**src/rtl/stream_minmax_pkg.sv**
```systemverilog
// rtl/stream_minmax_pkg.sv - shared types and defaults for the stream min/max tracker
// Contents: frame state enum (EMPTY/RUN/DONE), its encoding constants,
// default sample and counter widths.
package stream_minmax_pkg;

    localparam logic [1:0] ENC_EMPTY = 2'd0;
    localparam logic [1:0] ENC_RUN   = 2'd1;
    localparam logic [1:0] ENC_DONE  = 2'd2;

    typedef enum logic [1:0] {
        ST_EMPTY = ENC_EMPTY,
        ST_RUN   = ENC_RUN,
        ST_DONE  = ENC_DONE
    } state_e;

    localparam int DEFAULT_WIDTH = 8;
    localparam int DEFAULT_CNT_W = 8;

endpackage

```
**src/rtl/minmax_cmp.sv**
```systemverilog
// rtl/minmax_cmp.sv - combinational less-than of two samples, signed or unsigned
// Ports:
//   a_i   in   WIDTH  left operand
//   b_i   in   WIDTH  right operand
//   lt_o  out  1      a_i < b_i under the selected ordering
// A greater-than is obtained by instancing with the operands swapped.
module minmax_cmp #(
    parameter int WIDTH      = 8,
    parameter int SIGNED_CMP = 0
) (
    input  logic [WIDTH-1:0] a_i,
    input  logic [WIDTH-1:0] b_i,
    output logic             lt_o
);

    // Flipping the sign bit maps two's-complement order onto unsigned order,
    // so a single unsigned comparator serves both modes.
    localparam logic [WIDTH-1:0] BIAS = (SIGNED_CMP != 0) ? {1'b1, {(WIDTH-1){1'b0}}}
                                                          : {WIDTH{1'b0}};

    assign lt_o = (a_i ^ BIAS) < (b_i ^ BIAS);

endmodule

```
**src/rtl/stream_minmax_tracker.sv**
```systemverilog
// rtl/stream_minmax_tracker.sv - frame-based running min/max/count tracker for a sample stream
// Optional feature macro: MINMAX_INDEX_EN (adds out_min_idx and its register).
// Ports:
//   clk          in   1      rising-edge clock
//   rst          in   1      synchronous active-high reset
//   clear        in   1      abort frame, return to EMPTY
//   in_valid     in   1      sample qualifier
//   in_data      in   WIDTH  sample
//   in_last      in   1      last sample of frame
//   out_valid    out  1      results valid (RUN or DONE)
//   out_min      out  WIDTH  running/final minimum
//   out_max      out  WIDTH  running/final maximum
//   out_count    out  CNT_W  samples in frame, saturating
//   out_ovf      out  1      sticky count saturation flag
//   frame_done   out  1      one-cycle pulse after the closing sample
//   out_min_idx  out  CNT_W  index of first minimum sample (MINMAX_INDEX_EN)
module stream_minmax_tracker
    import stream_minmax_pkg::*;
#(
    parameter int WIDTH      = DEFAULT_WIDTH,
    parameter int CNT_W      = DEFAULT_CNT_W,
    parameter int SIGNED_CMP = 0
) (
    input  logic             clk,
    input  logic             rst,
    input  logic             clear,
    input  logic             in_valid,
    input  logic [WIDTH-1:0] in_data,
    input  logic             in_last,
    output logic             out_valid,
    output logic [WIDTH-1:0] out_min,
    output logic [WIDTH-1:0] out_max,
    output logic [CNT_W-1:0] out_count,
    output logic             out_ovf,
    output logic             frame_done
`ifdef MINMAX_INDEX_EN
    ,
    output logic [CNT_W-1:0] out_min_idx
`endif
);

    localparam logic [CNT_W-1:0] CNT_MAX = {CNT_W{1'b1}};

    state_e           state_q, state_d;
    logic             valid_q, valid_d;
    logic [WIDTH-1:0] min_q,   min_d;
    logic [WIDTH-1:0] max_q,   max_d;
    logic [CNT_W-1:0] cnt_q,   cnt_d;
    logic             ovf_q,   ovf_d;
    logic             done_q,  done_d;
`ifdef MINMAX_INDEX_EN
    logic [CNT_W-1:0] idx_q,   idx_d;
`endif

    logic lt_min;
    logic gt_max;

    minmax_cmp #(
        .WIDTH      (WIDTH),
        .SIGNED_CMP (SIGNED_CMP)
    ) u_cmp_min (
        .a_i  (in_data),
        .b_i  (min_q),
        .lt_o (lt_min)
    );

    // Operands swapped: max_q < in_data  <=>  in_data > max_q.
    minmax_cmp #(
        .WIDTH      (WIDTH),
        .SIGNED_CMP (SIGNED_CMP)
    ) u_cmp_max (
        .a_i  (max_q),
        .b_i  (in_data),
        .lt_o (gt_max)
    );

    always_comb begin
        state_d = state_q;
        valid_d = valid_q;
        min_d   = min_q;
        max_d   = max_q;
        cnt_d   = cnt_q;
        ovf_d   = ovf_q;
        done_d  = 1'b0;
`ifdef MINMAX_INDEX_EN
        idx_d   = idx_q;
`endif
        if (clear) begin
            // Abort wins over a coincident sample; the sample is dropped.
            state_d = ST_EMPTY;
            valid_d = 1'b0;
            min_d   = '0;
            max_d   = '0;
            cnt_d   = '0;
            ovf_d   = 1'b0;
`ifdef MINMAX_INDEX_EN
            idx_d   = '0;
`endif
        end else if (in_valid) begin
            valid_d = 1'b1;
            done_d  = in_last;
            state_d = in_last ? ST_DONE : ST_RUN;
            if (state_q != ST_RUN) begin
                // EMPTY or DONE: this sample opens a new frame with no bubble.
                min_d = in_data;
                max_d = in_data;
                cnt_d = {{(CNT_W-1){1'b0}}, 1'b1};
                ovf_d = 1'b0;
`ifdef MINMAX_INDEX_EN
                idx_d = '0;
`endif
            end else begin
                if (lt_min) begin
                    min_d = in_data;
`ifdef MINMAX_INDEX_EN
                    // Old count equals this sample's zero-based index; once
                    // the counter is pinned the index can no longer be known.
                    if (cnt_q != CNT_MAX) begin
                        idx_d = cnt_q;
                    end
`endif
                end
                if (gt_max) begin
                    max_d = in_data;
                end
                if (cnt_q == CNT_MAX) begin
                    ovf_d = 1'b1;
                end else begin
                    cnt_d = cnt_q + 1'b1;
                end
            end
        end
    end

    always_ff @(posedge clk) begin
        if (rst) begin
            state_q <= ST_EMPTY;
            valid_q <= 1'b0;
            min_q   <= '0;
            max_q   <= '0;
            cnt_q   <= '0;
            ovf_q   <= 1'b0;
            done_q  <= 1'b0;
`ifdef MINMAX_INDEX_EN
            idx_q   <= '0;
`endif
        end else begin
            state_q <= state_d;
            valid_q <= valid_d;
            min_q   <= min_d;
            max_q   <= max_d;
            cnt_q   <= cnt_d;
            ovf_q   <= ovf_d;
            done_q  <= done_d;
`ifdef MINMAX_INDEX_EN
            idx_q   <= idx_d;
`endif
        end
    end

    assign out_valid  = valid_q;
    assign out_min    = min_q;
    assign out_max    = max_q;
    assign out_count  = cnt_q;
    assign out_ovf    = ovf_q;
    assign frame_done = done_q;
`ifdef MINMAX_INDEX_EN
    assign out_min_idx = idx_q;
`endif

endmodule

```
**config.mk**
```make
export PLATFORM = ihp-sg13g2
export DESIGN_NAME = stream_minmax_tracker
export DESIGN_NICKNAME = d
export VERILOG_FILES = /design/src/rtl/stream_minmax_pkg.sv /design/src/rtl/minmax_cmp.sv /design/src/rtl/stream_minmax_tracker.sv
export SDC_FILE = /design/constraint.sdc
export NUM_CORES = 1
export LEC_CHECK = 0
export BUFFER_PORTS_ARGS = -buffer_cell sg13g2_buf_4
export CORE_MARGIN = 20
export CORE_UTILIZATION = 55
export CTS_CLUSTER_DIAMETER = 30
export CTS_CLUSTER_SIZE = 4
export DETAILED_ROUTE_END_ITERATION = 6
export PLACE_DENSITY = 0.82
export SYNTH_ARGS = -nofsm -noshare
export SYNTH_HDL_FRONTEND = slang
export SYNTH_SLANG_ARGS = --single-unit
```
**constraint.sdc**
```tcl
create_clock -name clk -period 2.8 [get_ports clk]
set_clock_uncertainty 0.05 [all_clocks]
set_input_delay 0 -clock clk [delete_from_list [all_inputs] [get_ports clk]]
set_output_delay 0 -clock clk [all_outputs]
set_load 0.02 [all_outputs]
```
Yosys cells after proc, flatten, opt, wreduce, memory -nomap -nowiden
Cells that the tools add are included.
Storage, ports and cells
  bits in registers: 29
  input bits: 13
  output and inout port bits: 27
  word-level logic and storage cells: 32
Cells by class
  $add $sub $neg: 1
  order comparisons: 2
  equality and inequality tests: 3
  muxes and demuxes: 9
  bitwise operators: 1
  reduce and logical (&&, ||, !) cells: 9
Operators with widths (number)
  2-to-1 mux 8 bit: 6
  < comparator 8 bit: 2
  adder 8 x 1 -> 8 bit, second input constant: 1
  equality test 8 bit, second input constant: 1
  AND reduction 2 bit: 4
  nonzero test 2 bit: 3
  OR reduction 3 bit: 1
  2-to-1 mux 1 bit: 2
  2-to-1 mux 2 bit: 1
  != test 2 x 1 -> 1 bit, second input constant: 1
  != test 2 bit, second input constant: 1
  OR reduction 2 bit: 1
  inverter 1 bit: 1

Longest topological paths before layout
Gate-level depths: netlist of run 1.
  depth after elaboration: 3
  gate-level depth with buffers: 7
  gate-level depth less buffers: 6

Cells and area by module
Synthesis of run 1 repeated with hierarchy kept, for this count alone.
Second synthesis, totals
  cell total of the unflattened synthesis: 188
  area, all modules: 2799.4 um^2
Modules (own cells, without submodules)
  stream_minmax_tracker: instances 1, cells an instance 142, area an instance 2385.9 um^2, seq. area each 1420.7 um^2
  minmax_cmp: instances 2, cells an instance 23, area an instance 206.7 um^2, seq. area each 0.0 um^2

Least setup slack after synthesis of run 1
Ideal clock, no wire load.
  kind: register -> register
  from: reg min_q[5], in the netlist out_min[5]
  to: reg min_q[5], in the netlist out_min[5]
  setup time: 0.122 ns
  arrival time: 1.002 ns
  data required time: 2.628 ns
  path slack: 1.626 ns
  cell stages (with the launch flop): 8
  path buffers: 1
  clock period less this slack: 1.174 ns
  cells stage by stage: dfrbpq_1 -> inv_1 -> a221oi_1 -> nor2b_1 -> or4_1 -> a22oi_1 -> buf_8 -> mux2_1
Between the ends
  longest elaborated chain between the ends: 3
Ends and longest elaborated chain
  start, declared: RTL line stream_minmax_tracker.sv:46  | logic [WIDTH-1:0] min_q, min_d;
  start signal, assigned: RTL line stream_minmax_tracker.sv:150  | min_q <= min_d;
  < comparator 8 bit: RTL line minmax_cmp.sv:21  | assign lt_o = (a_i ^ BIAS) < (b_i ^ BIAS);
  nonzero test 2 bit (no line)
  AND reduction 2 bit (no line)
No other way between the ends.
A chain may end at the register's enable or synchronous reset.

Worst setup path after layout of run 1
  from: in in_data[7]
  to: reg min_q[1], in the netlist out_min[1]
Between the ends
  longest elaborated chain between the ends: 3
Ends and longest elaborated chain
  start, declared: RTL line stream_minmax_tracker.sv:28  | input logic [WIDTH-1:0] in_data,
  < comparator 8 bit: RTL line minmax_cmp.sv:21
  nonzero test 2 bit (no line)
  AND reduction 2 bit (no line)
No other way between the ends.

==> run metrics, run 1 <==
status finished clean; core area roughly 5000 um2; Mapped Cells ~180; critical path depth 8; vias in the first global route 1,446; Area Growth Syn to Fin 35.70%; worst slew pin tran 0.5364 ns; Fin. Hold Viols 0; Die ar. ~12,000 um2; Root Buffer buf_4; Finished Layout Cells between 200 and 300; post-CTS sizing 0; Die Wd 111.7 um; Max-slew headroom around four fifths; Yosys top cell area share approximately half; pins over their fanout limit 0; layout cell share with drive strength beyond 1 about a fifth; slowest cell on the critical path a22oi_1; Tap Count 0; synthesized area between 2000 and 3000 um2; starting density of the core roughly three fifths; CP required ~2.8 ns; P_leak a little over 90 nW; RSZ-0062 raised after global routing false; Worst EP arrival 1.62 ns; Post-synth top flop dfrbpq_1; Yosys warning total 1; DR vias 1,384; GRT Total Usage about 7%; synthesis-stage register bit count 29; n_diodes 0; total CTS buffers 9; Slew Limit Fails 0; Distinct cells, synth 27; Critical Path Max Stage Delay ~0.42 ns; filler cell count a little over 200; drt via density 5.303; clk buf depth 2; CP Cell Sequence dlygate4sd3_1 -> buf_4 -> nor2b_2 -> a221oi_1 -> nor2b_1 -> or4_1 -> a22oi_1 -> mux2_1; Logic pwr share under 10%; H-tree levels 3; ranking of synthesized cells by area dfrbpq_1 50%, mux2_1 7.1%, nor2_1 5.4%, and2_1 4.8%, o21ai_1 3.8%; switching power 0.0001466 W; IO buf count 39; Die H approximately 110 um; WL Metal3 between 2000 and 2500 um; Worst Hold Class in -> reg; Std-Cell Rows 18; Setup Crit Path Kind in -> reg; worst path bufs/invs 2; Max-Cap Viols 0; Hold Path Stages 4; first-pass GRT wire length 9216 um; dpl hpwl 4474 um; count leader, synth dfrbpq_1; CTS Sinks 29; Metal2 Wirelength ~3400 um; Sw Share around 17%; Post-synth top cells 29 x dfrbpq_1, 21 x nor2_1, 15 x and2_1, 13 x inv_1, 12 x o21ai_1; Reg2Reg Depth 6; Pwr per Cell Area 229.1 nW/um2; worst skew pair latency 0.21 ns; DRT antenna net count 0; largest net degree at the start of global routing 9; Final nets approximately 270; setup TNS 0 ns; Tcrit/Tclk final a little under three fifths; Mapped Avg Cell Area 16.17 um2; Worst setup EP type flip-flop; overall routed net length between 5000 and 6000 um; VDD IR max between 3 and 4 mV; GRT overflow 0; drt initial violations 52; Worst Path Max Fanout 8; dpl cells around 240; Pint between 0.0007 and 0.0008 W; register area ~1400 um2; gpl congestion 0.5051; area of the multi-input gates roughly 1300 um2; family with the most delay on the worst path compound AO/OA/AOI/OAI gates; register area share after synthesis 50.19%; DRC Markers 0; I/O pin count 40; Seq pwr share between 60% and 70%; Pwr Total 0.0008800 W; Max Fclk roughly 630 MHz; CTS tree built; routed wl Metal4 ~63 um; WL/cell 22.14 um; most area-hungry cell type in the Yosys netlist dfrbpq_1; Period minus WS final between 1.5 and 2 ns; Clock Pin Slew Worst Setup and Hold Paths 0.04 ns; DR pass1 iterations 4; critical path launch point type input port; Final Setup Violations 0; max layer used Metal4; initial antenna violation count 0; Clock Power Share around 25%
worst register-to-register path, stage delays in order (launching register included):
cell and delay, ns:
dfrbpq_1 0.19, inv_1 0.06, a221oi_1 0.11, nor2b_1 0.10, or4_1 0.19, a22oi_1 0.42
mux2_1 0.27
state kept, by name, indices dropped and copies added, names as in the netlist:
name / count
out_ovf: 1
out_min: 8
frame_done: 1
out_valid: 1
state_q: 2
out_count: 8
out_max: 8
metal layers:
layer,vias up,GRT usage (%)
Metal1,754,-
Metal2,613,19.00
Metal3,17,9.511
Metal4,0,0
Metal5,-,0
timing repair:
| item | in CTS | in global routing |
|---|---|---|
| hold buffers | 7 | 0 |
| setup buffers | 0 | 0 |
| setup endpoints to repair | 0 | 0 |
| hold endpoints to repair | 8 | 0 |
logic make-up (layout without fill, tap and decap cells):
kind of cell              count (synthesis)  count (layout)  share of synthesized area [%]
buffers and inverters                    19              77                          4.744
and+or+nand+nor                          83              83                          25.90
other                                     1              29                         0.2564
AOI/OAI and AO/OA                        29              29                          10.32
xor gates and xnor gates                  3               3                          1.539
muxes                                    11              11                          7.052
DFF                                      29              29                          50.19
power groups by stage:
stage	clock network, W	registers [W]	logic [W]
2_1_floorplan	0	0.000587	0.0000391
3_3_place_gp	0	0.000583	0.0000724
3_5_place_dp	0	0.000584	0.0000743
4_1_cts	0.000224	0.000578	0.0000807
5_1_grt	0.000240	0.000578	0.0000886
6_report	0.000221	0.000578	0.0000813
final timing paths:
path	slack, ns	start	end
worst max-delay path	1.22	in_data[7]	out_min[1]
worst min-delay path	0.03	in_data[3]	out_max[3]
worst max register to register	1.29	out_min[5]	out_min[1]
worst min register to register	0.24	out_ovf	out_ovf
cell type report:
cell class,count,area share (%)
timing repair buffer,52,18.85
sequential,29,36.99
clock inverter,3,0.4251
clock buffer,9,3.401
multi-input combinational,126,33.02
inverter,13,1.842
tie,29,5.479
through the flow:
stage / cell area [um2] / hold slack [ns] / setup slack, ns / utilization [%]
CTS: 3841 / 0.01890 / 1.228 / 78.93
detailed placement: 3580 / 0.1361 / 1.319 / 73.56
global placement: 3580 / 0.1242 / 1.404 / 73.56
global route: 3841 / 0.02745 / 1.169 / 78.93
floorplan: 3034 / 0.04794 / 1.626 / -
finish: 3841 / 0.02835 / 1.219 / 78.93
layout by cell type, fill, tap and decap left out, drive strengths merged, types with 5 or more instances in the layout:
cell	n
tiehi	29
nand2	9
nand2b	10
buf	54
dlygate4sd3	7
and2	15
o21ai	12
dfrbpq	29
inv	16
mux2	11
nand3	5
nor2b	9
nor2	21
a21oi	9
Power figures use the tool's default switching activity.
==> inputs of run 2 (changes only) <==
--- a/config.mk
+++ b/config.mk
@@ -7,11 +7,11 @@
 export LEC_CHECK = 0
 export BUFFER_PORTS_ARGS = -buffer_cell sg13g2_buf_4
 export CORE_MARGIN = 20
-export CORE_UTILIZATION = 55
+export CORE_UTILIZATION = 54
 export CTS_CLUSTER_DIAMETER = 30
 export CTS_CLUSTER_SIZE = 4
 export DETAILED_ROUTE_END_ITERATION = 6
-export PLACE_DENSITY = 0.82
+export PLACE_DENSITY = 0.81
 export SYNTH_ARGS = -nofsm -noshare
 export SYNTH_HDL_FRONTEND = slang
 export SYNTH_SLANG_ARGS = --single-unit
==> constraint.sdc (replaced) <==
create_clock -name clk -period 1.55 [get_ports clk]
set_clock_uncertainty 0.05 [all_clocks]
set_input_delay 0 -clock clk [delete_from_list [all_inputs] [get_ports clk]]
set_output_delay 0 -clock clk [all_outputs]
set_load 0.02 [all_outputs]
==> run 2 against run 1 <==
  * Sequential share of layout area fell by 0.14 points
  * Die area rose by 1.2%
  * Power rose by 80%
  * Sequential power rose by 80%
  * Global-route usage rose by 0.11 points
  * Combinational power rose by 81%
  * Via count rose by 0.79%
  * Flip-flop and latch count did not move
  * Hold slack got worse by 0.011 ns
  * Core utilization fell by 0.23 points
==> run metrics, run 2 (synthesis gave the netlist of run 1 again) <==
first-pass GRT wire length 9194 um (-0.24%); worst slew pin tran 0.2520 ns (-0.2845 ns); final core utilization 78.70% (-0.23 points); overall routed net length 5736 um (-0.74%); GRT Total Usage 6.911% (+0.11 points); setup TNS 0 ns (unchanged); Design Area, Final 3856 um2 (+0.38%); Reg2Reg Depth 7 (+1); family with the most delay on the worst path buffers and inverters; gpl congestion 0.5314 (+5.2%); layout cell share with drive strength beyond 1 18.63% (-0.14 points); starting density of the core 57.78% (-0.39 points); Die ar. 12,630 um2 (+1.2%); pins over their fanout limit 0 (unchanged); total CTS buffers 9 (unchanged); commonest non-fill, non-tap cell in the layout buf_4; I/O pin count 40 (unchanged); critical path depth 9 (+1); Hold Path Stages 3 (-1); P_leak 92.21 nW (+0.24%); Worst Hold Class in -> reg; Die H 112.4 um (+0.60%); WL/cell 21.81 um (-1.5%); Worst Path Max Fanout 8 (unchanged); CTS tree built; VDD IR max 3.108 mV (+1.0%); DR pass1 iterations 4 (unchanged); largest net degree at the start of global routing 9 (unchanged); Max Fclk between 700 and 800 MHz; dpl hpwl 4567 um (+2.1%); dpl cells 244 (+0.83%); Worst setup EP type flip-flop; DR vias 1,395 (+0.79%); Root Buffer buf_4; Final Setup Violations 0 (unchanged); Period minus WS final about 1.4 ns; drt initial violations 89 (+71%); core area 4899 um2 (+0.67%); CP Cell Sequence dlygate4sd3_1 -> buf_4 -> nor2b_2 -> a221oi_1 -> nor2b_1 -> or4_1 -> a22oi_1 -> buf_1 -> mux2_1; post-CTS sizing 0 (unchanged); status finished clean; Hold Path End out_max[6]; worst skew pair latency 0.22 ns (about the same); clk buf depth 2 (unchanged); Area Growth Syn to Fin 36.22%; reg-to-reg startpoint out_min[6]; Worst Hold Margin 0.01735 ns (-0.01100 ns); Tcrit/Tclk final 91.59%; IO buf count 39 (unchanged); Fin. Hold Viols 0 (unchanged); RSZ-0062 raised after global routing false; Final nets 275 (+0.73%); CTS Sinks 29 (unchanged); drt via density 5.304 (about the same); Clock Pin Slew Worst Setup and Hold Paths 0.04 ns (about the same); DRT antenna net count 0 (unchanged); initial antenna violation count 0 (unchanged); Max-Cap Viols 0 (unchanged); Slew Limit Fails 0 (unchanged); Finished Layout Cells 263 (+0.77%); slowest cell on the critical path dlygate4sd3_1; Std-Cell Rows 18 (unchanged); Die Wd 112.4 um (+0.60%); HP Start in_data[6]; post-place instance area 3594 um2 (+0.41%); Worst EP arrival 1.47 ns (-0.15 ns); vias in the first global route 1,450 (+0.28%); r2r setup slk 0.21 ns (-1.08 ns); GRT overflow 0 (unchanged); R2R Path End out_min[3]; worst path bufs/invs 3 (+1); Setup Crit Path Kind in -> reg; Pwr per Cell Area 411.9 nW/um2 (+80%); CP required 1.60 ns (-1.24 ns); critical path launch point type input port; Post-CTS Setup Inserts 0 (unchanged); Tap Count 0 (unchanged); Critical Path Max Stage Delay 0.36 ns (-0.06 ns); most frequent cells in the layout 48 x buf_4, 29 x dfrbpq_1, 29 x tiehi; n_diodes 0 (unchanged); DRC Markers 0 (unchanged); H-tree levels 3 (unchanged); Max-slew headroom 89.95% (+11 points)
## run 2: cell types whose count changed in the layout (fill, tap and decap cells not counted)
| cell | previous run | this run |
|---|---|---|
| buf_1 | 6 | 8 |
## run 2: area by class of cell
class                           count  area [um2]
Clock buffer                        9       130.6
Multi-Input combinational cell    126        1268
Inverter                           13       70.76
Clock inverter                      3       16.33
Sequential cell                    29        1421
Timing Repair Buffer               54       738.5
Tie cell                           29       210.5
Fill cell                         215        1043
## run 2: how the worst max path moves through the flow
stage / startpoint / end
2_1_floorplan: out_min[5] / out_min[5]
3_3_place_gp: out_min[5] / out_min[0]
3_5_place_dp: out_min[6] / out_min[5]
4_1_cts: in_data[7] / out_min[3]
5_1_grt: in_data[7] / out_min[3]
6_report: in_data[7] / out_min[3]
## run 2: where the power goes
part           total [W]  internal (W)  switching [W]
Combinational   0.000147     0.0000739      0.0000736
Clock           0.000397      0.000217       0.000180
Sequential       0.00104       0.00103     0.00000992
Total            0.00159       0.00132       0.000263
## run 2: what timing repair did
action / 4_1_cts / 5_1_grt
hold buffers: 7 / 0
setup endpoints to repair: 0 / 0
hold endpoints to repair: 8 / 0
## run 2: through the flow
step | setup WS [ns] | total power, W
2_1_floorplan | 0.3763 | 0.001131
3_3_place_gp | 0.2659 | 0.001185
3_5_place_dp | 0.2186 | 0.001189
4_1_cts | 0.1433 | 0.001594
5_1_grt | 0.04140 | 0.001640
6_report | 0.1303 | 0.001588
## run 2: metal layers
metal	track usage, %	vias to the layer above	part of all wire [%]	wire length (um)
Metal1	-	762	-	-
Metal2	18.44	613	57	3259
Metal3	10.30	20	42	2421
Metal4	0	0	0.96	55
Metal5	0	-	0	0
## run 2: tightest hold or removal path, delay by kind of cell
| family | cells | cell delay [ns] |
|---|---|---|
| simple gates | 1 | 0.08 |
| mux | 1 | 0.11 |
| buf+inv | 1 | 0.07 |
==> inputs of run 3 (changes only) <==
--- a/config.mk
+++ b/config.mk
@@ -7,11 +7,11 @@
 export LEC_CHECK = 0
 export BUFFER_PORTS_ARGS = -buffer_cell sg13g2_buf_4
 export CORE_MARGIN = 20
-export CORE_UTILIZATION = 54
+export CORE_UTILIZATION = 49
 export CTS_CLUSTER_DIAMETER = 30
 export CTS_CLUSTER_SIZE = 4
 export DETAILED_ROUTE_END_ITERATION = 6
-export PLACE_DENSITY = 0.81
+export PLACE_DENSITY = 0.78
 export SYNTH_ARGS = -nofsm -noshare
 export SYNTH_HDL_FRONTEND = slang
 export SYNTH_SLANG_ARGS = --single-unit
==> constraint.sdc (replaced) <==
create_clock -name clk -period 1.3 [get_ports clk]
set_clock_uncertainty 0.05 [all_clocks]
set_input_delay 0 -clock clk [delete_from_list [all_inputs] [get_ports clk]]
set_output_delay 0 -clock clk [all_outputs]
set_load 0.02 [all_outputs]
==> run 3 against run 2 <==
  * Critical path depth unchanged
  * Hold slack improved by 0.012 ns
  * Core utilization decreased by 7.0 points
  * Critical path type unchanged
  * Critical endpoint is now out_min[4]
  * Largest cell class unchanged
  * Largest power group unchanged
  * Highest routed layer unchanged
==> run metrics, run 3 (synthesis gave the netlist of run 1 again) <==
Final nets 278 (+1.1%); most frequent cells in the layout 47 x buf_4, 29 x dfrbpq_1, 29 x tiehi; CTS tree built; initial antenna violation count 0 (unchanged); layout cell share with drive strength beyond 1 19.55% (+0.92 points); Root Buffer buf_4; final core utilization 71.72% (-7.0 points); critical path launch point type input port; Worst Path Max Fanout 8 (unchanged); Worst Hold Margin 0.02915 ns (+0.01180 ns); RSZ-0062 raised after global routing false; r2r setup slk 0.07 ns (-0.14 ns); Max Fclk 801.0 MHz; DR pass1 iterations 4 (unchanged); Max-slew headroom 90.20% (+0.25 points); total CTS buffers 9 (unchanged); vias in the first global route 1,465 (+1.0%); filler cell count 269 (+25%); Std-Cell Rows 19 (+1); Hold Path Stages 4 (+1); Clock Pin Slew Worst Setup and Hold Paths 0.04 ns (about the same); overall routed net length 5639 um (-1.7%); largest net degree at the start of global routing 9 (unchanged); DRT antenna net count 0 (unchanged); commonest non-fill, non-tap cell in the layout buf_4; starting density of the core 51.97% (-5.8 points); GRT Total Usage 5.991% (-0.92 points); Worst EP arrival 1.30 ns (-0.17 ns); Worst setup EP type flip-flop; Die Wd 116.0 um (+3.2%); H-tree levels 3 (unchanged); core area 5447 um2 (+11%); drt via density 5.241 (-1.2%); dpl cells 246 (+0.82%); GRT overflow 0 (unchanged); I/O pin count 40 (unchanged); Finished Layout Cells 266 (+1.1%); area of the multi-input gates 1268 um2 (unchanged); n_diodes 0 (unchanged); WL/cell 21.20 um (-2.8%); DRC Markers 0 (unchanged); worst slew pin tran 0.2457 ns (-0.006261 ns); CP required 1.35 ns (-0.25 ns); HP Start clear; drt initial violations 47 (-47%); Slew Limit Fails 0 (unchanged); pins over their fanout limit 0 (unchanged); Period minus WS final 1.248 ns; status finished clean; Setup Crit Path Kind in -> reg; Max-Cap Viols 0 (unchanged); Final Setup Violations 0 (unchanged); Tcrit/Tclk final between 90% and 100%; Area Growth Syn to Fin 38.01%; Fin. Hold Viols 0 (unchanged); Reg2Reg Depth 6 (-1); CTS Sinks 29 (unchanged); first-pass GRT wire length 9021 um (-1.9%); Die H 116.0 um (+3.2%); P_leak 119.3 nW (+29%); IO buf count 39 (unchanged); Hold Path End out_max[4]; clk buf depth 2 (unchanged); dpl hpwl 4434 um (-2.9%); DR vias 1,394 (-0.072%); gpl congestion 0.5072 (-4.6%); reg-to-reg startpoint out_count[2]; register area 1421 um2 (unchanged); Pwr per Cell Area 485.5 nW/um2 (+18%); R2R Path End out_count[5]; worst skew pair latency 0.22 ns (about the same); Die ar. 13,460 um2 (+6.5%); Worst Hold Class in -> reg; Tap Count 0 (unchanged); Crit. Startpoint in_data[7]; setup TNS 0 ns (unchanged); VDD IR max 3.294 mV (+6.0%)
==> run 3: cell count changes in the layout (fill, tap and decap cells not counted) <==
| cell | delta |
|---|---|
| buf_2 | +2 |
| buf_4 | -1 |
| buf_8 | +2 |
==> run 3: power by group <==
part	total, W	internal, W	switching (W)
sequential	0.00124	0.00123	0.0000104
combinational	0.000183	0.0000943	0.0000891
clock	0.000470	0.000259	0.000211
==> run 3: layer usage <==
metal / wire [um] / GRT usage [%]
Metal5: 0 / 0
Metal4: 68 / 0
Metal3: 2348 / 9.176
Metal2: 3223 / 15.59
==> run 3: layout make-up <==
cell class,count,area share [%]
Sequential cell,29,36.37
Multi-Input combinational cell,126,32.47
Timing Repair Buffer,57,20.20
Tie cell,29,5.388
Clock buffer,9,3.344
Inverter,13,1.811
Clock inverter,3,0.4180
==> run 3: how the worst max path moves through the flow <==
stage	end	slack, ns	cells past startpoint
2_1_floorplan	out_min[5]	0.13	7
3_3_place_gp	out_min[2]	0.11	7
3_5_place_dp	out_min[4]	0.1	7
4_1_cts	out_min[2]	0.03	9
5_1_grt	out_min[4]	0.001	9
6_report	out_min[4]	0.05	9
==> run 3: worst max-delay path, stage by stage <==
cell and delay, ns:
dlygate4sd3_1 0.36, buf_8 0.08, nor2b_2 0.10, a221oi_1 0.05, nor2b_1 0.09, or4_1 0.20, a22oi_1 0.11, buf_8 0.13
mux2_1 0.17
==> run 3: timing repair <==
item | CTS | global route
hold buffers | 7 | 0
endpoints found under the hold margin | 8 | 0
resized for setup | 0 | 3
setup buffers | 0 | 1
setup endpoints to repair | 0 | 12
==> run 3: stage by stage <==
stage	cell area [um2]	total power, W	setup WS, ns
finish	3906	0.001897	0.05154
global route	3906	0.001957	0.001010
CTS	3879	0.001902	0.03160
detailed placement	3618	0.001420	0.09525
global placement	3618	0.001418	0.1104
floorplan	3034	0.001349	0.1263
